### src/rtl/rs232_tx_streamer_if.sv
// Avalon-MM master bus plus the inbound byte stream for the RS232 transmit streamer.
// The master modport is the streamer side; the slave modport is the UART/arbiter and byte source side.
interface rs232_tx_streamer_if;
    logic [4:0]  avm_address;
    logic        avm_read;
    logic [31:0] avm_readdata;
    logic        avm_write;
    logic [31:0] avm_writedata;
    logic        avm_waitrequest;
    logic [7:0]  in_data;
    logic        in_valid;
    logic        in_ready;

    modport master (
        output avm_address,
        output avm_read,
        input  avm_readdata,
        output avm_write,
        output avm_writedata,
        input  avm_waitrequest,
        input  in_data,
        input  in_valid,
        output in_ready
    );

    modport slave (
        input  avm_address,
        input  avm_read,
        output avm_readdata,
        input  avm_write,
        input  avm_writedata,
        output avm_waitrequest,
        output in_data,
        output in_valid,
        input  in_ready
    );
endinterface

### src/rtl/rs232_tx_streamer.sv
// Buffers a byte stream in a FIFO and sends each byte to the UART TX register,
// polling the status register until TX_OK is set before every write.
module rs232_tx_streamer #(
    parameter int unsigned FIFO_DEPTH  = 16,
    parameter int unsigned TX_BASE     = 4,
    parameter int unsigned STATUS_BASE = 8,
    parameter int unsigned TX_OK_BIT   = 6
) (
    input  logic                       avm_clk,
    input  logic                       avm_rst,
    rs232_tx_streamer_if.master        bus,
    output logic                       busy,
    output logic [15:0]                bytes_sent
);
    localparam int unsigned PTR_W  = $clog2(FIFO_DEPTH);
    localparam int unsigned CNT_W  = PTR_W + 1;
    localparam int unsigned ADDR_W = 5;
    localparam int unsigned DATA_W = 32;
    localparam int unsigned BYTE_W = 8;
    localparam int unsigned SENT_W = 16;

    localparam logic [1:0] S_IDLE  = 2'd0;
    localparam logic [1:0] S_POLL  = 2'd1;
    localparam logic [1:0] S_WRITE = 2'd2;

    localparam logic [ADDR_W-1:0] STATUS_ADDR = ADDR_W'(STATUS_BASE);
    localparam logic [ADDR_W-1:0] TX_ADDR     = ADDR_W'(TX_BASE);

    logic [1:0]        state;
    logic [1:0]        state_nx;
    logic              read_nx;
    logic              write_nx;
    logic [ADDR_W-1:0] address_nx;
    logic [DATA_W-1:0] writedata_nx;

    logic [BYTE_W-1:0] mem [FIFO_DEPTH];
    logic [PTR_W-1:0]  wr_ptr;
    logic [PTR_W-1:0]  rd_ptr;
    logic [CNT_W-1:0]  count;
    logic [BYTE_W-1:0] head;
    logic              push;
    logic              pop;
    logic              slave_ready;
    logic              status_ok;
    logic              more_after_pop;

    assign bus.in_ready   = (count < CNT_W'(FIFO_DEPTH));
    assign push           = bus.in_valid & bus.in_ready;
    assign head           = mem[rd_ptr];
    assign slave_ready    = ~bus.avm_waitrequest;
    assign status_ok      = bus.avm_readdata[TX_OK_BIT];
    assign busy           = (state != S_IDLE) || (count != '0);
    // A push landing in the same cycle as the pop keeps the queue non-empty.
    assign more_after_pop = push || (count > CNT_W'(1));

    // Next-state and next-output logic; outputs hold unless a transition changes them.
    always_comb begin
        state_nx     = state;
        read_nx      = bus.avm_read;
        write_nx     = bus.avm_write;
        address_nx   = bus.avm_address;
        writedata_nx = bus.avm_writedata;
        pop          = 1'b0;
        case (state)
            S_IDLE: begin
                read_nx  = 1'b0;
                write_nx = 1'b0;
                if (count != '0) begin
                    state_nx   = S_POLL;
                    read_nx    = 1'b1;
                    address_nx = STATUS_ADDR;
                end
            end
            S_POLL: begin
                // A not-ready status leaves avm_read high, which re-issues the read.
                if (slave_ready && status_ok) begin
                    state_nx     = S_WRITE;
                    read_nx      = 1'b0;
                    write_nx     = 1'b1;
                    address_nx   = TX_ADDR;
                    writedata_nx = {(DATA_W - BYTE_W)'(0), head};
                end
            end
            S_WRITE: begin
                if (slave_ready) begin
                    pop        = 1'b1;
                    write_nx   = 1'b0;
                    address_nx = STATUS_ADDR;
                    if (more_after_pop) begin
                        state_nx = S_POLL;
                        read_nx  = 1'b1;
                    end else begin
                        state_nx = S_IDLE;
                        read_nx  = 1'b0;
                    end
                end
            end
            default: begin
                state_nx   = S_IDLE;
                read_nx    = 1'b0;
                write_nx   = 1'b0;
                address_nx = STATUS_ADDR;
            end
        endcase
    end

    // State and Avalon output registers.
    always_ff @(posedge avm_clk) begin
        if (avm_rst) begin
            state             <= S_IDLE;
            bus.avm_read      <= 1'b0;
            bus.avm_write     <= 1'b0;
            bus.avm_address   <= STATUS_ADDR;
            bus.avm_writedata <= '0;
        end else begin
            state             <= state_nx;
            bus.avm_read      <= read_nx;
            bus.avm_write     <= write_nx;
            bus.avm_address   <= address_nx;
            bus.avm_writedata <= writedata_nx;
        end
    end

    // FIFO pointers, occupancy and sent-byte counter.
    always_ff @(posedge avm_clk) begin
        if (avm_rst) begin
            wr_ptr     <= '0;
            rd_ptr     <= '0;
            count      <= '0;
            bytes_sent <= '0;
        end else begin
            if (push) begin
                wr_ptr <= wr_ptr + PTR_W'(1);
            end
            if (pop) begin
                rd_ptr     <= rd_ptr + PTR_W'(1);
                bytes_sent <= bytes_sent + SENT_W'(1);
            end
            case ({push, pop})
                2'b10:   count <= count + CNT_W'(1);
                2'b01:   count <= count - CNT_W'(1);
                default: count <= count;
            endcase
        end
    end

    // Storage array; contents are don't-care until written, so no reset.
    always_ff @(posedge avm_clk) begin
        if (push && !avm_rst) begin
            mem[wr_ptr] <= bus.in_data;
        end
    end
endmodule

### src/flat_wrapper.sv
// flat-port wrapper written by rule: the top's interface ports become plain ports
module rs232_tx_streamer_flat 
#(
    parameter int unsigned FIFO_DEPTH  = 16,
    parameter int unsigned TX_BASE     = 4,
    parameter int unsigned STATUS_BASE = 8,
    parameter int unsigned TX_OK_BIT   = 6
)
  (avm_clk, avm_rst, busy, bytes_sent, bus_avm_address, bus_avm_read, bus_avm_readdata, bus_avm_write, bus_avm_writedata, bus_avm_waitrequest, bus_in_data, bus_in_valid, bus_in_ready);
  rs232_tx_streamer_if bus_i ();
  input  logic avm_clk;
  input  logic avm_rst;
  output logic busy;
  output logic [15:0] bytes_sent;
  output wire logic [$bits(bus_i.avm_address)-1:0] bus_avm_address;
  output wire logic [$bits(bus_i.avm_read)-1:0] bus_avm_read;
  input wire logic [$bits(bus_i.avm_readdata)-1:0] bus_avm_readdata;
  output wire logic [$bits(bus_i.avm_write)-1:0] bus_avm_write;
  output wire logic [$bits(bus_i.avm_writedata)-1:0] bus_avm_writedata;
  input wire logic [$bits(bus_i.avm_waitrequest)-1:0] bus_avm_waitrequest;
  input wire logic [$bits(bus_i.in_data)-1:0] bus_in_data;
  input wire logic [$bits(bus_i.in_valid)-1:0] bus_in_valid;
  output wire logic [$bits(bus_i.in_ready)-1:0] bus_in_ready;
  assign bus_avm_address = bus_i.avm_address;
  assign bus_avm_read = bus_i.avm_read;
  assign bus_i.avm_readdata = bus_avm_readdata;
  assign bus_avm_write = bus_i.avm_write;
  assign bus_avm_writedata = bus_i.avm_writedata;
  assign bus_i.avm_waitrequest = bus_avm_waitrequest;
  assign bus_i.in_data = bus_in_data;
  assign bus_i.in_valid = bus_in_valid;
  assign bus_in_ready = bus_i.in_ready;
  rs232_tx_streamer #(.FIFO_DEPTH(FIFO_DEPTH), .TX_BASE(TX_BASE), .STATUS_BASE(STATUS_BASE), .TX_OK_BIT(TX_OK_BIT)) u_core (.avm_clk(avm_clk), .avm_rst(avm_rst), .bus(bus_i), .busy(busy), .bytes_sent(bytes_sent));
endmodule
### config.mk
export PLATFORM = asap7
export DESIGN_NAME = rs232_tx_streamer_flat
export DESIGN_NICKNAME = d
export VERILOG_FILES = /design/src/rtl/rs232_tx_streamer_if.sv /design/src/rtl/rs232_tx_streamer.sv /design/src/flat_wrapper.sv
export SDC_FILE = /design/constraint.sdc
export NUM_CORES = 1
export LEC_CHECK = 0
export ABC_AREA = 1
export BUFFER_PORTS_ARGS = -buffer_cell BUFx2_ASAP7_75t_R
export CORE_MARGIN = 3
export CORE_UTILIZATION = 54
export CORNER = BC
export CTS_CLUSTER_DIAMETER = 15
export DETAILED_ROUTE_END_ITERATION = 10
export PLACE_DENSITY = 0.89
export SLEW_MARGIN = 5
export SYNTH_ARGS = -nofsm -noshare
export SYNTH_HDL_FRONTEND = slang
export SYNTH_SLANG_ARGS = --single-unit
### constraint.sdc
# times in ps, capacitances in fF
create_clock -name avm_clk -period 180 [get_ports avm_clk]
set_clock_uncertainty 5 [all_clocks]
set_input_delay 9 -clock avm_clk [delete_from_list [all_inputs] [get_ports avm_clk]]
set_output_delay 9 -clock avm_clk [all_outputs]
set_load 5 [all_outputs]
==> results_dict.tcl, run 1 <==
set metrics [dict create \
    status "finished, violations left" \
    failed_checks "setup timing" \
    worstMarginPinSlew_ps 120 \
    seqCellArea_um2 49.6 \
    slew_headroom 0.626 \
    async_flop_share 0 \
    cts_tree "done" \
    arrival_ps 180 \
    grt_usage 0.0672 \
    clock_path_buffers 2 \
    place_hpwl_um 1900 \
    p_leak_nw 108 \
    numClockSinks 170 \
    cp.required_ps 166 \
    final.setup.tns_ps -80.5 \
    drtIter0Drc 133 \
    setup_ws_ps -13.7 \
    die_h_um 21.5 \
    synth_top_flop_cell "DFFHQNx1" \
    synthDistinctLibCells 31 \
    period_share 1.08 \
    num_vias 9326 \
    grt_pass1_vias 8240 \
    multiInputGateArea_um2 68.0 \
    endpoint_kind "primary output" \
    dieWidth_um 21.5 \
    ant_nets 0 \
    totalWireLength_um 2880 \
    fin_nets 1278 \
    firstDrtPassIters 2 \
    hp-class "in2reg" \
    power_density_nw_per_um2 23200 \
    path_clk_slew_ps 14 \
    place_congestion 0.531 \
    clock_tree.root_cell "BUFx4" \
    cp_max_fo 2 \
    dieArea_um2 462 \
    mostFrequentLayoutCells "166 x DFFHQNx1, 157 x INVx1, 140 x NOR2x1, 117 x AO21x1, 103 x NAND2x1" \
    ys_top_cells_by_area "DFFHQNx1 38%, NOR2x1 10%, AO21x1 7.9%, AOI21x1 7.6%, NAND2x1 7.3%" \
    crit_type "reg2out" \
    rows 56 \
    grt_pass1_wl_um 4090 \
    start_util 0.555 \
    hold_viol 0 \
    layout_commonest_cell "DFFHQNx1" \
    vdd_drop_max_uv 10700 \
    wl_per_cell_um 2.12 \
    drive_gt1_frac 0.289 \
    port_buffers 42 \
    overflow 0 \
    area_growth_pct 18.6 \
    insertion_delay_ps 65 \
    htree_levels 4 \
    drc_errors 0 \
    p_total_mw 3.57 \
    ys_seq_elements 170 \
    synth.avg_cell_area_um2 0.120 \
    finalCriticalPeriod_ps 194 \
    seq_area_frac_synth 0.382 \
    avgViaCountPerCell 6.86 \
    max_freq_mhz 5160 \
    netlist.area_leader.share 0.382 \
    n_fill_cell 1038 \
    pin_count 101 \
    maxSlewViolCount 0 \
    final-setup-viol-count 34 \
    synthesis.instances 1078 \
    synth.largest_area_cell "DFFHQNx1" \
    core_um2 234 \
    rsz0062_at_grt "yes" \
    numCtsBuffers 17 \
    startpoint_type "register" \
    syn-cell-area_um2 130 \
    max-cap-violations 0 \
    antenna_cells 0 \
    grt_start_max_net_pins 28 \
    ys.warnings.count 1 \
]
[worst paths after layout]
check	end	from	slack, ps	cells after the start
worst max register to register	u_core.mem[0][2]$_DFFE_PP_	u_core.count[4]$_SDFFE_PP0P_	-7	7
worst min register to register	u_core.mem[3][7]$_DFFE_PP_	u_core.mem[3][7]$_DFFE_PP_	39	2
worst min-delay path	u_core.bytes_sent[2]$_SDFFE_PP0P_	bus_avm_waitrequest	4	7
worst max-delay path	busy	u_core.count[1]$_SDFFE_PP0P_	-14	5
[worst max-delay path, cell delays in order (launching register included)]
cell      delay (ps)
DFFHQNx1          39
AND3x1            19
NAND2x1           13
INVx2              9
NAND3x1           14
BUFx3             20
[sequential cells by signal, summed over array words and instances, names as in the netlist, 2 cells and up]
register	count
u_core.wr_ptr	4
u_core.count	5
u_core.mem	128
u_core.bus.avm_address	2
u_core.rd_ptr	4
u_core.bus.avm_writedata	8
u_core.bytes_sent	16
[logic make-up after synthesis]
group           share of synthesized area
simple gates                        0.249
flops                               0.382
buf+inv                             0.107
other cells                      0.000337
xor+xnor                          0.00124
compound gates                      0.260
[routing by layer]
metal / share of wire / wire length (um) / global-route usage
M3: 0.52 / 1490 / 0.139
M7: 0 / 0 / 0
M6: 0 / 0 / 0
M4: 0.11 / 331 / 0.0205
M2: 0.36 / 1040 / 0.155
M5: 0.010 / 29 / 0.00978
[synthesized netlist by cell type, types with 3 or more instances]
library cell	instances
BUFx2	58
OAI21x1	48
DFFHQNx1	170
NAND2x2	17
OR2x2	9
NOR2x1	152
AO21x1	117
AND3x4	3
NOR3x1	4
AND2x2	15
INVx1	159
NAND2x1	108
BUFx6f	6
NOR2x2	3
OA21x2	50
AO21x2	7
INVx2	5
AOI21x1	84
AND3x1	16
NAND3x1	10
AOI22x1	12
BUFx3	16
[where the power goes]
group          internal [mW]  switching, mW
clock network          0.777          0.629
logic                  0.228          0.290
registers               1.59         0.0514
[layout make-up]
class	count	share of cell area
clock inverter	10	0.0126
sequential	170	0.323
tie	27	0.00768
tap	112	0.0212
timing repair buffer	186	0.115
clock buffer	22	0.0303
multi-input combinational	667	0.442
inverter	165	0.0483
[per-stage QoR]
step           hold WS, ps  cells  cell area, um2  utilization  setup slack (ps)
6_report              4.38   1359             154        0.658             -13.7
5_1_grt               1.54   1359             154        0.658             -23.9
4_1_cts             0.0578   1323             148        0.633             -14.8
3_5_place_dp          26.2   1242             138        0.589             -1.75
3_3_place_gp          26.1   1242             138        0.589            -0.196
2_1_floorplan         9.57   1104             131            -             -19.4
[repair_timing]
item	CTS	global route
gates resized for setup	2	53
setup buffers	6	25
gates cloned	0	11
pin swaps	4	38
hold buffers	43	1
setup endpoints to repair	5	85
hold endpoints to repair	74	3
No activity file was read; power rests on OpenSTA's default activity.
==> run 2, diff against run 1 <==
--- a/config.mk
+++ b/config.mk
@@ -8,11 +8,12 @@
 export ABC_AREA = 1
 export BUFFER_PORTS_ARGS = -buffer_cell BUFx2_ASAP7_75t_R
 export CORE_MARGIN = 3
-export CORE_UTILIZATION = 54
+export CORE_UTILIZATION = 55
 export CORNER = BC
+export CTS_BUF_LIST = BUFx8_ASAP7_75t_R
 export CTS_CLUSTER_DIAMETER = 15
 export DETAILED_ROUTE_END_ITERATION = 10
-export PLACE_DENSITY = 0.89
+export PLACE_DENSITY = 0.91
 export SLEW_MARGIN = 5
 export SYNTH_ARGS = -nofsm -noshare
 export SYNTH_HDL_FRONTEND = slang
==> results_dict.tcl, run 2 (synthesis gave the netlist of run 1 again) <==
set metrics [dict create \
    avgViaCountPerCell 6.81 \
    status "finished, violations left" \
    rr_endpoint "u_core.mem[13][2]$_DFFE_PP_" \
    dieWidth_um 21.4 \
    startpoint_type "register" \
    htree_levels 4 \
    num_vias 9190 \
    vdd_drop_max_uv 8600 \
    pin_count 101 \
    grt_start_max_net_pins 28 \
    overflow 0 \
    crit_top_cell "NAND2x2" \
    crit_slowest_cell "DFFHQNx2" \
    endpoint_kind "register" \
    clock_path_buffers 2 \
    rsz0062_at_grt "yes" \
    layout_commonest_cell "DFFHQNx1" \
    final.setup.tns_ps -47.7 \
    largestRegisters "u_core.mem x128, u_core.bytes_sent x16, u_core.bus.avm_writedata x8" \
    regMostFlops "u_core.mem" \
    reg2reg_depth 7 \
    grt_pass1_vias 8337 \
    worstPathCellList "NAND2x2 -> NOR2x2 -> AND3x4 -> NAND2x2 -> BUFx6f -> NOR2x1 -> AO21x1" \
    cp.required_ps 221 \
    fin_nets 1271 \
    place_hpwl_um 1950 \
    drtIter0Drc 177 \
    grt_usage 0.0703 \
    slew_headroom 0.649 \
    core_um2 227 \
    startpoint "u_core.count[4]$_SDFFE_PP0P_" \
    cp_max_fo 7 \
    max-cap-violations 0 \
    maxSlewViolCount 0 \
    crit_type "reg2reg" \
    area_growth_pct 15.8 \
    final-setup-viol-count 27 \
    p_total_mw 3.26 \
    port_buffers 42 \
    drc_errors 0 \
    crit_end "u_core.mem[13][2]$_DFFE_PP_" \
    dieArea_um2 456 \
    failed_checks "setup timing" \
    p_leak_nw 105 \
    place_congestion 0.545 \
    path_clk_slew_ps 17 \
    die_h_um 21.4 \
    numClockSinks 170 \
    worstMarginPinSlew_ps 112 \
    hp-class "in2reg" \
    power_density_nw_per_um2 21700 \
    timing.rr.start "u_core.count[4]$_SDFFE_PP0P_" \
    numCtsBuffers 17 \
    arrival_ps 225 \
    antenna_cells 0 \
    largest_reg_flops 128 \
    finalCriticalPeriod_ps 184 \
    setup_ws_ps -3.70 \
    ant_nets 0 \
    rows 55 \
    period_share 1.02 \
    max_freq_mhz 5440 \
    firstDrtPassIters 4 \
    r2r_setup_slack_ps -4 \
    slowest_delay_ps 48 \
    grt_pass1_wl_um 4200 \
    start_util 0.571 \
    wl_per_cell_um 2.09 \
    cts_tree "done" \
    clock_tree.root_cell "BUFx8" \
    drive_gt1_frac 0.278 \
    totalWireLength_um 2820 \
    hold_viol 0 \
    mostFrequentLayoutCells "167 x DFFHQNx1, 156 x INVx1, 147 x NOR2x1, 117 x AO21x1, 105 x NAND2x1" \
    insertion_delay_ps 50 \
]
## run 2: cell count changes in the layout (fill, tap and decap cells not counted), sizes merged
cell     previous run  this run
BUF               208       200
CKINVDC             4         1
INV               171       178
NAND2             131       128
## run 2: cell type report
| cell class | instances | area, um2 |
|---|---|---|
| tap | 110 | 3.21 |
| inverter | 165 | 7.38 |
| fill | 975 | 76.9 |
| clock buffer | 18 | 3.15 |
| timing repair buffer | 182 | 16.8 |
| sequential | 170 | 49.6 |
| clock inverter | 14 | 1.60 |
| multi-input combinational | 664 | 67.2 |
| tie | 27 | 1.18 |
## run 2: stage by stage
stage,setup slack (ps),hold WS (ps),cells,instance area (um2),utilization
after global routing,-5.70,2.30,1350,150,0.661
after detailed placement,-3.45,25.5,1249,138,0.610
final,-3.70,2.45,1350,150,0.661
after global placement,0.685,25.1,1249,138,0.610
after floorplan,-19.4,9.57,1104,131,-
after CTS,-1.81,3.58,1316,146,0.643
## run 2: what timing repair did
item	CTS	global route
endpoints found under the hold margin	44	0
pin swaps	3	12
gates cloned	0	4
hold buffers	30	0
setup endpoints to repair	5	63
gates resized for setup	3	16
setup buffers	5	30
## run 2: worst min-delay path by stage
stage	startpoint	end	slack, ps	cells past startpoint
floorplan	bus_in_data[4]	u_core.mem[12][4]$_DFFE_PP_	10	1
global placement	bus_in_data[6]	u_core.mem[1][6]$_DFFE_PP_	25	2
detailed placement	bus_in_data[6]	u_core.mem[4][6]$_DFFE_PP_	25	2
CTS	bus_in_data[1]	u_core.mem[1][1]$_DFFE_PP_	4	4
global route	bus_in_data[1]	u_core.mem[6][1]$_DFFE_PP_	2	4
finish	bus_in_data[1]	u_core.mem[6][1]$_DFFE_PP_	2	4
## run 2: power by group
group	internal [mW]	switching (mW)	total (mW)	leakage, nW
Sequential	1.59	0.0505	1.64	27.0
Clock	0.510	0.603	1.11	3.84
Combinational	0.223	0.286	0.509	74.4
## run 2: critical path, delay by kind of cell, from the launching register on
| kind | cells | cell delay (ps) |
|---|---|---|
| buffers and inverters | 1 | 19 |
| DFF | 1 | 48 |
| and+or+nand+nor | 5 | 84 |
| AOI/OAI and AO/OA | 1 | 18 |
## run 2: per-layer routing
layer  track usage  vias to the layer above  routed length, um
M5          0.0118                        0                 48
M1               -                     3643                  -
M6               0                        0                  0
M2           0.164                     4917               1000
M7               0                        -                  0
M4          0.0217                       50                363
M3           0.142                      580               1400
==> run 3, diff against run 2 <==
--- a/config.mk
+++ b/config.mk
@@ -14,6 +14,7 @@
 export CTS_CLUSTER_DIAMETER = 15
 export DETAILED_ROUTE_END_ITERATION = 10
 export PLACE_DENSITY = 0.91
+export RECOVER_POWER = 100
 export SLEW_MARGIN = 5
 export SYNTH_ARGS = -nofsm -noshare
 export SYNTH_HDL_FRONTEND = slang
==> results_dict.tcl, run 3 (synthesis gave the netlist of run 1 again) <==
set metrics [dict create \
    worstMarginPinSlew_ps 112 \
    dieArea_um2 456 \
    grt_pass1_wl_um 4200 \
    fin_nets 1271 \
    cp.required_ps 221 \
    regMostFlops "u_core.mem" \
    max_freq_mhz 5470 \
    p_leak_nw 104 \
    critPathBufInv 1 \
    avgViaCountPerCell 6.82 \
    endpoint_kind "register" \
    grt_start_max_net_pins 28 \
    firstDrtPassIters 4 \
    place_congestion 0.545 \
    overflow 0 \
    crit_slowest_cell "DFFHQNx2" \
    layout_commonest_cell "DFFHQNx1" \
    hold_viol 0 \
    rows 55 \
    maxSlewViolCount 0 \
    grt_usage 0.0703 \
    max-cap-violations 0 \
    largest_reg_flops 128 \
    instances_no_fill 1350 \
    start_util 0.571 \
    insertion_delay_ps 50 \
    crit_type "reg2reg" \
    rsz0062_at_grt "yes" \
    drive_gt1_frac 0.277 \
    slowest_delay_ps 48 \
    final-setup-viol-count 17 \
    drtIter0Drc 179 \
    largestRegisters "u_core.mem x128, u_core.bytes_sent x16, u_core.bus.avm_writedata x8" \
    numClockSinks 170 \
    vdd_drop_max_uv 8600 \
    arrival_ps 224 \
    failed_checks "setup timing" \
    clock_path_buffers 2 \
    pin_count 101 \
    drc_errors 0 \
    period_share 1.01 \
    place_area_um2 138 \
    p_total_mw 3.26 \
    numCtsBuffers 17 \
    clock_tree.root_cell "BUFx8" \
    num_vias 9212 \
    worstPathCellList "NAND2x2 -> NOR2x2 -> AND3x4 -> NAND2x2 -> BUFx6f -> NOR2x1 -> AO21x1" \
    die_h_um 21.4 \
    cp_max_fo 7 \
    power_density_nw_per_um2 21800 \
    antenna_cells 0 \
    grt_pass1_vias 8337 \
    htree_levels 4 \
    crit_family "simple AND/OR/NAND/NOR gates" \
    core_um2 227 \
    finalCriticalPeriod_ps 183 \
    holdPathStages 4 \
    area_growth_pct 15.4 \
    totalWireLength_um 2820 \
    post-route-cell-area_um2 150 \
    ant_nets 0 \
    path_clk_slew_ps 17 \
    port_buffers 42 \
    place_hpwl_um 1950 \
    mostFrequentLayoutCells "167 x DFFHQNx1, 157 x INVx1, 147 x NOR2x1, 117 x AO21x1, 106 x NAND2x1" \
    hp-class "in2reg" \
    status "finished, violations left" \
    reg2reg_depth 7 \
    crit_top_cell "NAND2x2" \
    startpoint_type "register" \
    cts_tree "done" \
    dpl.cell_count 1249 \
    slew_headroom 0.650 \
    dieWidth_um 21.4 \
    worst-path-stages 7 \
    wl_per_cell_um 2.09 \
    setup_ws_ps -2.66 \
]
## run 3: changes by cell type in the layout (fill, tap and decap cells not counted)
cell	previous run	this run
INVx1	156	157
INVx2	7	6
NAND2x1	105	106
NAND2x2	23	22
BUFx6f	32	29
BUFx2	72	85
BUFx3	77	67
## run 3: timing repair
item	in CTS	in global routing
cloned	0	4
setup endpoints to repair	5	63
setup buffers	5	30
hold buffers	30	0
resized for setup	3	16
pin swaps	3	12
endpoints found under the hold margin	44	0
## run 3: metrics by stage
step           setup TNS, ps  hold slack, ps   util  setup slack [ps]
6_report               -25.2            2.57  0.659             -2.66
5_1_grt                -86.8            2.30  0.659             -5.70
4_1_cts                -1.81            3.58  0.643             -1.81
3_5_place_dp           -20.0            25.5  0.610             -3.45
2_1_floorplan          -1795            9.57      -             -19.4
3_3_place_gp               0            25.1  0.610             0.685
## run 3: path summary, 6_finish.rpt
kind	slack (ps)	endpoint	from
max reg2reg	-3	u_core.mem[13][2]$_DFFE_PP_	u_core.count[4]$_SDFFE_PP0P_
max	-3	u_core.mem[13][2]$_DFFE_PP_	u_core.count[4]$_SDFFE_PP0P_
min	3	u_core.mem[6][1]$_DFFE_PP_	bus_in_data[1]
min reg2reg	39	u_core.mem[3][3]$_DFFE_PP_	u_core.mem[3][3]$_DFFE_PP_
## run 3: worst register-to-register path: cells and delay by family, from the launching register on
kind,cells,stage delay [ps]
compound gates,1,18
simple gates,5,87
flops,1,48
buf+inv,1,21
## run 3: layout make-up
| type | instances | area [um2] |
|---|---|---|
| clock inverters | 14 | 1.60 |
| clock buffers | 18 | 3.15 |
| fillers | 987 | 77.3 |
| flip-flops and latches | 170 | 49.6 |
| repair buffers | 182 | 16.4 |
| inverters | 165 | 7.36 |
| tie cells | 27 | 1.18 |
| multi-input cells | 664 | 67.1 |
| well taps | 110 | 3.21 |
## run 3: per-layer routing
layer,track usage,vias up,wire (um)
M6,0,0,0
M4,0.0217,53,362
M3,0.142,569,1400
M1,-,3643,-
M2,0.164,4947,1010
M7,0,-,0
M5,0.0118,0,49
## run 3: report_power, final
part	internal, mW	total, mW	leakage [nW]	switching [mW]
Combinational	0.222	0.508	73.3	0.286
Sequential	1.59	1.64	27.0	0.0505
Clock	0.510	1.11	3.84	0.602
Total	2.32	3.26	104	0.939
